[src/rtl/cpu_bus_pkg.sv]
// Shared CPU memory-bus widths, arbiter state encoding and index helpers.
// Latency: n/a (declarations only).
// Backpressure: n/a.
package cpu_bus_pkg;

    localparam int BUS_ADDR_W = 32;
    localparam int BUS_DATA_W = 32;
    localparam int BUS_MASK_W = 4;

    typedef enum logic {
        ARB_IDLE = 1'b0,
        ARB_BUSY = 1'b1
    } arb_state_t;

    // Index width for an n-entry vector; never narrower than one bit.
    function automatic int idx_w(input int n);
        return (n > 1) ? $clog2(n) : 1;
    endfunction

    // Round-robin distance of index j from the slot just after last.
    // The slot right after last is 0; last itself is n-1, so it is considered last.
    function automatic int rr_dist(input int j, input int last, input int n);
        return (j - last - 1 + 2 * n) % n;
    endfunction

endpackage

[src/rtl/rr_priority_picker.sv]
// Round-robin picker: first requester at or after (last_owner+1) mod N.
// Latency: purely combinational.
// Backpressure: none; valid is low when nobody requests.
//
// Ports:
//   req        - request vector, one bit per requester
//   last_owner - index of the previous winner
//   winner     - selected index (0 when valid is low)
//   valid      - at least one request present
module rr_priority_picker
    import cpu_bus_pkg::*;
#(
    parameter  int N  = 2,
    localparam int IW = idx_w(N)
) (
    input  logic [N-1:0]  req,
    input  logic [IW-1:0] last_owner,
    output logic [IW-1:0] winner,
    output logic          valid
);

    int best_dist;

    // Smallest rotated distance among requesters wins.
    always_comb begin
        winner    = '0;
        valid     = 1'b0;
        best_dist = N;
        for (int j = 0; j < N; j++) begin
            if (req[j] && (rr_dist(j, int'(last_owner), N) < best_dist)) begin
                best_dist = rr_dist(j, int'(last_owner), N);
                winner    = IW'(j);
                valid     = 1'b1;
            end
        end
    end

endmodule

[src/rtl/bus_arbiter_rr.sv]
// Round-robin arbiter sharing one CPU memory bus between NUM_MASTERS masters.
// Latency: request seen at edge t drives s_ren/s_wen from cycle t+1; one idle bubble after each transaction.
// Backpressure: grant held until s_done, owner abort, or watchdog expiry.
//
// Ports: clk/rst (async active-high); m_* packed per-master request side
// (master i at [W*i +: W]); s_* single slave side; grant one-hot owner;
// timeout_err pulses in the cycle the watchdog forces completion.
module bus_arbiter_rr
    import cpu_bus_pkg::*;
#(
    parameter int NUM_MASTERS    = 2,
    parameter int TIMEOUT_CYCLES = 256
) (
    input  logic                              clk,
    input  logic                              rst,
    input  logic [BUS_ADDR_W*NUM_MASTERS-1:0] m_addr,
    input  logic [BUS_DATA_W*NUM_MASTERS-1:0] m_wdata,
    input  logic [BUS_MASK_W*NUM_MASTERS-1:0] m_wmask,
    input  logic [NUM_MASTERS-1:0]            m_ren,
    input  logic [NUM_MASTERS-1:0]            m_wen,
    output logic [BUS_DATA_W-1:0]             m_rdata,
    output logic [NUM_MASTERS-1:0]            m_done,
    output logic [BUS_ADDR_W-1:0]             s_addr,
    output logic [BUS_DATA_W-1:0]             s_wdata,
    output logic [BUS_MASK_W-1:0]             s_wmask,
    output logic                              s_ren,
    output logic                              s_wen,
    input  logic [BUS_DATA_W-1:0]             s_rdata,
    input  logic                              s_done,
    output logic [NUM_MASTERS-1:0]            grant,
    output logic                              timeout_err
);

    localparam int            OW      = idx_w(NUM_MASTERS);
    localparam int            CW      = (TIMEOUT_CYCLES > 0) ? $clog2(TIMEOUT_CYCLES + 1) : 1;
    localparam bit            WD_EN   = (TIMEOUT_CYCLES > 0);
    localparam logic [CW-1:0] CNT_EXP = CW'((TIMEOUT_CYCLES > 0) ? TIMEOUT_CYCLES - 1 : 0);
    localparam logic [CW-1:0] CNT_MAX = '1;

    arb_state_t             state_q, state_d;
    logic [NUM_MASTERS-1:0] grant_q, grant_d;
    logic [OW-1:0]          owner_q, owner_d;
    logic [OW-1:0]          last_q, last_d;
    logic [CW-1:0]          cnt_q, cnt_d;

    logic [NUM_MASTERS-1:0] req;
    logic [OW-1:0]          pick_idx;
    logic                   pick_vld;
    logic                   busy;
    logic                   owner_req;
    logic                   wd_hit;

    assign req       = m_ren | m_wen;
    assign busy      = (state_q == ARB_BUSY);
    assign owner_req = req[owner_q];
    // An owner that has already dropped its request is an abort, not a timeout.
    assign wd_hit    = WD_EN && busy && owner_req && !s_done && (cnt_q == CNT_EXP);

    rr_priority_picker #(.N(NUM_MASTERS)) u_picker (
        .req        (req),
        .last_owner (last_q),
        .winner     (pick_idx),
        .valid      (pick_vld)
    );

    // Slave side: everything is gated by the registered state, so reset
    // silences the bus immediately even mid-transaction.
    always_comb begin
        s_addr  = '0;
        s_wdata = '0;
        s_wmask = '0;
        s_ren   = 1'b0;
        s_wen   = 1'b0;
        m_done  = '0;
        if (busy) begin
            s_addr  = m_addr[BUS_ADDR_W*owner_q +: BUS_ADDR_W];
            s_wdata = m_wdata[BUS_DATA_W*owner_q +: BUS_DATA_W];
            s_wmask = m_wmask[BUS_MASK_W*owner_q +: BUS_MASK_W];
            // Write wins when a master raises both strobes.
            s_ren   = m_ren[owner_q] & ~m_wen[owner_q] & ~wd_hit;
            s_wen   = m_wen[owner_q] & ~wd_hit;
            m_done[owner_q] = s_done | wd_hit;
        end
    end

    assign m_rdata     = wd_hit ? '0 : s_rdata;
    assign grant       = grant_q;
    assign timeout_err = wd_hit;

    always_comb begin
        state_d = state_q;
        grant_d = grant_q;
        owner_d = owner_q;
        last_d  = last_q;
        cnt_d   = cnt_q;
        case (state_q)
            ARB_IDLE: begin
                if (pick_vld) begin
                    state_d = ARB_BUSY;
                    grant_d = NUM_MASTERS'(1) << pick_idx;
                    owner_d = pick_idx;
                    last_d  = pick_idx;
                    cnt_d   = '0;
                end
            end
            ARB_BUSY: begin
                if (s_done || wd_hit || !owner_req) begin
                    state_d = ARB_IDLE;
                    grant_d = '0;
                end else if (cnt_q != CNT_MAX) begin
                    cnt_d = cnt_q + 1'b1;
                end
            end
            default: begin
                state_d = ARB_IDLE;
                grant_d = '0;
            end
        endcase
    end

    always_ff @(posedge clk or posedge rst) begin
        if (rst) begin
            state_q <= ARB_IDLE;
            grant_q <= '0;
            owner_q <= '0;
            last_q  <= OW'(NUM_MASTERS - 1);
            cnt_q   <= '0;
        end else begin
            state_q <= state_d;
            grant_q <= grant_d;
            owner_q <= owner_d;
            last_q  <= last_d;
            cnt_q   <= cnt_d;
        end
    end

endmodule
[config.mk]
export PLATFORM = asap7
export DESIGN_NAME = bus_arbiter_rr
export DESIGN_NICKNAME = d
export VERILOG_FILES = /design/src/rtl/cpu_bus_pkg.sv /design/src/rtl/rr_priority_picker.sv /design/src/rtl/bus_arbiter_rr.sv
export SDC_FILE = /design/constraint.sdc
export NUM_CORES = 1
export LEC_CHECK = 0
export BUFFER_PORTS_ARGS = -buffer_cell BUFx2_ASAP7_75t_R
export CAP_MARGIN = 20
export CORE_ASPECT_RATIO = 1.5
export CORE_MARGIN = 1.5
export CORE_UTILIZATION = 39
export CORNER = WC
export DETAILED_ROUTE_END_ITERATION = 12
export GPL_TIMING_DRIVEN = 0
export PLACE_DENSITY = 0.94
export SLEW_MARGIN = 20
export SYNTH_ARGS = -nofsm -noshare
export SYNTH_HDL_FRONTEND = slang
export SYNTH_SLANG_ARGS = --single-unit
[constraint.sdc]
# times in ps, capacitances in fF
create_clock -name clk -period 510 [get_ports clk]
set_clock_uncertainty 15 [all_clocks]
set_input_delay 102 -clock clk [delete_from_list [all_inputs] [get_ports clk]]
set_output_delay 102 -clock clk [all_outputs]
set_load 0.5 [all_outputs]
Yosys cells after proc, flatten, opt, wreduce, memory -nomap -nowiden. Cells that the tools add are included.

Register bits after elaboration: 14. Input port bits: 175. Output and inout port bits: 107.

Add/sub/neg operators: 7. $lt $le $gt $ge: 4. Equality and inequality tests: 6. Shift-type cells: 4. Multiplexer cells: 29. Bitwise gates (word level): 11. Reduce and logical (&&, ||, !) cells: 13.

Operators by type and width (count): 32-bit 2-to-1 mux (4); 64-bit by 7-bit variable part select with 32-bit output (2); 32-bit by 4-bit adder with 32-bit output (second input constant) (2); 2-bit by 32-bit less-than comparator with 1-bit output (1); 32-bit by 2-bit subtractor with 32-bit output (second input constant) (1); 9-bit 2-to-1 mux (3); 9-bit one-hot mux with 2 select lines (1); 1-bit 2-to-1 mux (14); 9-bit by 1-bit adder with 9-bit output (second input constant) (1); 9-bit by 8-bit == test with 1-bit output (second input constant) (1); 9-bit != test (second input constant) (1); 8-bit by 4-bit variable part select with 4-bit output (1); 1-bit logical AND (6); 2-bit 2-to-1 mux (3); 1-bit bitwise AND (5); 4-bit 2-to-1 mux (1); 2-bit by 1-bit != test with 1-bit output (second input constant) (2); 2-bit != test (second input constant) (2); 2-bit one-hot mux with 2 select lines (1); 2-bit AND reduction (2); 1-bit by 1-bit subtractor with 2-bit output (first input constant) (2); 2-bit by 3-bit less-than comparator with 1-bit output (second input constant) (1); 1-bit inverter (3); 3-bit AND reduction (1); other kinds (11) (13).

Logic depth before layout (Yosys ltp).
Depth in word-level cells: 13. Gate-level depth with buffers: 7.

Cells and area by module. A second synthesis with hierarchy kept.

Cells, all modules: 374. Area, all modules: 37.281 um^2.

Modules (own cells, without submodules): bus_arbiter_rr (times used 1, cells an instance 371, area an instance 37.019 um^2, seq. area each 5.307 um^2); rr_priority_picker (times used 1, cells an instance 3, area an instance 0.262 um^2, seq. area each 0.000 um^2).

Worst setup path before layout. Ideal clock, no wire load.

Kind: input to output. Start: input port m_ren[1]. End: output port m_done[1]. Arrival time: 347.7 ps. Required time: 393.0 ps. Slack: 45.3 ps. Stages: 6. Buffers on the path: 1. Path through: OR3x1 -> OA211x2 -> NAND3x2 -> INVx4 -> OA211x2 -> BUFx6f.

Longest elaborated chain between the ends: 9.

RTL lines: start, declared (line bus_arbiter_rr.sv:19) `input logic [NUM_MASTERS-1:0] m_ren,`; 2-bit bitwise OR (line bus_arbiter_rr.sv:53) `assign req = m_ren | m_wen;`; 1-bit 2-to-1 mux (not written as such) (2 in a row) (line bus_arbiter_rr.sv:55) `assign owner_req = req[owner_q];`; 1-bit logical AND (3 in a row) (line bus_arbiter_rr.sv:57) `assign wd_hit = WD_EN && busy && owner_req && !s_done && (cnt_q == CNT_EXP);`; net timeout_err (line bus_arbiter_rr.sv:31) `output logic timeout_err`; 1-bit bitwise OR (line bus_arbiter_rr.sv:82) `m_done[owner_q] = s_done | wd_hit;`; 2-bit bitwise AND (no source line); 2-bit 2-to-1 mux (line bus_arbiter_rr.sv:75) `if (busy) begin`; end, declared (line bus_arbiter_rr.sv:22) `output logic [NUM_MASTERS-1:0] m_done,`.

The timed path passes the listed nets, and every way through them passes these cells. The select of a mux whose other input is x is not followed.

Final worst setup path.
Start: register owner_q. End: output port s_wen.

Longest elaborated chain between the ends: 8.

RTL lines: start, declared (line bus_arbiter_rr.sv:42) `logic [OW-1:0] owner_q, owner_d;`; start signal, assigned (line bus_arbiter_rr.sv:131) `owner_q <= owner_d;`; 1-bit 2-to-1 mux (not written as such) (2 in a row) (line bus_arbiter_rr.sv:55); 1-bit logical AND (3 in a row) (line bus_arbiter_rr.sv:57); 1-bit inverter (line bus_arbiter_rr.sv:81) `s_wen = m_wen[owner_q] & ~wd_hit;`; 1-bit bitwise AND * (line bus_arbiter_rr.sv:81); 1-bit 2-to-1 mux * (line bus_arbiter_rr.sv:75); end, declared (line bus_arbiter_rr.sv:27) `output logic s_wen,`.

Every way passes the cells marked *; elsewhere a longest branch is shown, timed or not. The select of a mux whose other input is x is not followed.

==> results.cfg <==
[floorplanning]
die_w_um = 10.86
die_h_um = 14.79
core_um2 = 90.91
io_pins = 282
rows = 43
die_area_um2 = 160.6
initial_utilization = 0.3974

[timing]
slew_headroom = 0.3912
fmax_ghz = 1.747
tightest_slew_ps = 194.8
min_period_over_period = 1.122
rsz0062_at_grt = true
hold_viol = 0
maxSlewViolCount = 0
period_minus_slack_ps = 572.4
setup_viol = 105
setup_tns_ps = -4992
hold_slack_ps = 63.17
setup_ws_ps = -62.39

[yosys]
syn_inst = 363
avgSynthCellArea_um2 = 0.09953
dominantRegCellSynth = DFFASRHQNx1
yosys_warnings = 1
async_flop_share = 1.000
syn_area_um2 = 36.13
ys_ff_latch = 14
ys_types = 26
ys_seq_area_frac = 0.1469

[clocking]
cts_root_buf = BUFx4
clk_path_buf_depth = 2
clkTransAtPathRegs_ps = 28
cts_tree = built
cts_max_level = 1
clk_latency_ps = 70
cts.sinks = 14
cts_inserted_buffers = 3

[placement]
io_buffers = 281
routabilityCongestion = 0.6461
hpwl_um = 1411
placed_area_um2 = 59.69

[power_and_ir_drop]
seqPwrFrac = 0.062
netSwitchingFraction = 0.3553
clockPowerShare = 0.038
p_comb_frac = 0.900
p_total_w = 0.0005738
powerDensity_mw_per_mm2 = 8210
worst_ir_drop_vdd_mv = 4.015
power_switching_w = 0.0002039
p_leak_nw = 1002
intPower_w = 0.0003689

[setup_path]
cp.arrival_ps = 455
startpoint_type = flip-flop
critPathCaptureType = primary output
crit_fanout = 7
worstSetupPathType = reg -> out
r2r_slack_ps = 24
required_ps = 393

[grt]
grt_pass1_vias = 4874
grt.overflow.total = 0
grt_usage = 0.1374
grt_max_degree = 15
grt_pass1_wl_um = 2775

[detailed_routing]
wl_um = 1958
drt-wirelength-per-cell_um = 2.517
vias_per_cell = 6.478
firstDrtPassIters = 4
wl_m4_um = 260
m2_length_um = 563
wl_m3_um = 904
dr_total_vias = 5040
drt_iter0_markers = 154
drtAntennaViolNets = 0
route.detailed.drc = 0

[final_layout]
syn_to_final_growth_pct = 93.46
fin_nets = 868
ff_latch_area_um2 = 5.307
design_area_um2 = 69.90
multi_input_area_um2 = 30.47
fillers = 393
diodes = 0
drive_above_1_share = 0.7760
post-route-util = 0.7689

[run_status]
violations = setup timing
outcome = finished with violations

[flow_run]
maxCapViolCount = 0

[min_path]
min_path_type = in -> async
-- power by group through the flow --
stage,logic (W),clock network (W),registers [W]
2_1_floorplan,0.000244,0,0.0000365
3_3_place_gp,0.000359,0,0.0000373
3_5_place_dp,0.000363,0,0.0000376
4_1_cts,0.000499,0.0000218,0.0000352
5_1_grt,0.000532,0.0000227,0.0000357
6_report,0.000517,0.0000218,0.0000355
-- cells in the final DEF (no fill, tap or decap) --
| cell | n |
|---|---|
| AO21x1 | 73 |
| INVx3 | 1 |
| BUFx3 | 82 |
| AND4x1 | 2 |
| AND3x1 | 5 |
| BUFx4f | 2 |
| AND2x2 | 116 |
| BUFx6f | 14 |
| AOI21x1 | 2 |
| OR2x2 | 4 |
| INVx4 | 1 |
| NOR2x1 | 12 |
| OR4x1 | 1 |
| INVx1 | 16 |
| OA211x2 | 3 |
| BUFx8 | 1 |
| OR5x1 | 1 |
| DFFASRHQNx1 | 14 |
| BUFx12f | 12 |
| NAND3x2 | 1 |
| BUFx2 | 234 |
| AO32x1 | 3 |
| AND2x4 | 54 |
| OA21x2 | 1 |
| BUFx4 | 3 |
| OR3x1 | 4 |
| OAI21x1 | 5 |
| AND5x1 | 3 |
| OR3x2 | 1 |
| TIEHIx1 | 14 |
| OA22x2 | 2 |
| AO221x2 | 5 |
-- through the flow --
step,std cells,setup slack (ps)
3_5_place_dp,743,-44.31
5_1_grt,778,-69.74
3_3_place_gp,743,-41.71
4_1_cts,771,-53.58
2_1_floorplan,376,45.26
6_report,778,-62.39
-- worst max-delay path, stage by stage (launching register included) --
cell	delay, ps
DFFASRHQNx1	105
OR3x1	52
OA211x2	63
NAND3x2	54
BUFx3	45
AND3x1	39
BUFx3	27
-- metal layers --
metal  track usage  share of wire  vias up
M4         0.06311           0.13      176
M1               -              -     1824
M5         0.07455           0.12        0
M7               0              0        -
M6               0              0        0
M2          0.2466           0.29     2480
M3          0.2875           0.46      560
-- sequential cells by signal (all words and copies together) (netlist names) --
signal,count
cnt_q,9
grant,2
busy,1
last_q,1
owner_q,1
-- repair_timing --
action | 4_1_cts | 5_1_grt
pin swaps | 60 | 1
gates resized for setup | 213 | 7
cloned | 7 | 0
hold buffers | 0 | 0
endpoints found under the setup margin | 104 | 105
setup buffers | 19 | 9
-- area by class of cell --
| class | count | area share |
|---|---|---|
| inverters | 18 | 0.01231 |
| plain buffers | 29 | 0.05090 |
| repair buffers | 315 | 0.3734 |
| flip-flops and latches | 14 | 0.07593 |
| well taps | 86 | 0.03588 |
| tie cells | 14 | 0.008761 |
| clock buffers | 4 | 0.006884 |
| multi-input cells | 298 | 0.4360 |
-- cells in the mapped netlist, types with 2 or more instances --
cell | number | area (µm²)
AND5x1 | 3 | 0.3499
AO221x2 | 5 | 0.8019
AO32x1 | 3 | 0.3499
OR3x1 | 5 | 0.4374
AO21x1 | 73 | 6.386
DFFASRHQNx1 | 14 | 5.307
INVx1 | 17 | 0.7436
OR2x2 | 4 | 0.3499
OA211x2 | 3 | 0.3499
BUFx3 | 5 | 0.4374
BUFx2 | 23 | 1.677
NOR2x1 | 12 | 1.050
AOI21x1 | 2 | 0.2333
AND3x1 | 5 | 0.4374
BUFx4f | 2 | 0.2333
BUFx6f | 2 | 0.2916
AND4x1 | 2 | 0.2041
OA22x2 | 2 | 0.2916
AND2x2 | 170 | 14.87
OAI21x1 | 5 | 0.5832
-- kinds of logic (layout without fill, tap and decap cells) --
logic type	after synthesis	after routing	synth area share
buf+inv	50	366	0.09605
other cells	1	14	0.001211
compound gates	94	94	0.2518
flops	14	14	0.1469
simple gates	204	204	0.5040
-- final timing paths --
check	from	to	cells after the start
min in group clk	m_wen[0]	last_q$_DFFE_PP1P_	4
max	owner_q$_DFFE_PP0P_	s_wen	6
min reg2reg	last_q$_DFFE_PP1P_	last_q$_DFFE_PP1P_	1
min	rst	grant[1]$_DFFE_PP0P_	2
max in group asynchronous	rst	last_q$_DFFE_PP1P_	2
max reg2reg	cnt_q[7]$_DFFE_PP0P_	cnt_q[4]$_DFFE_PP0P_	7
No activity file was read; power rests on OpenSTA's default activity.
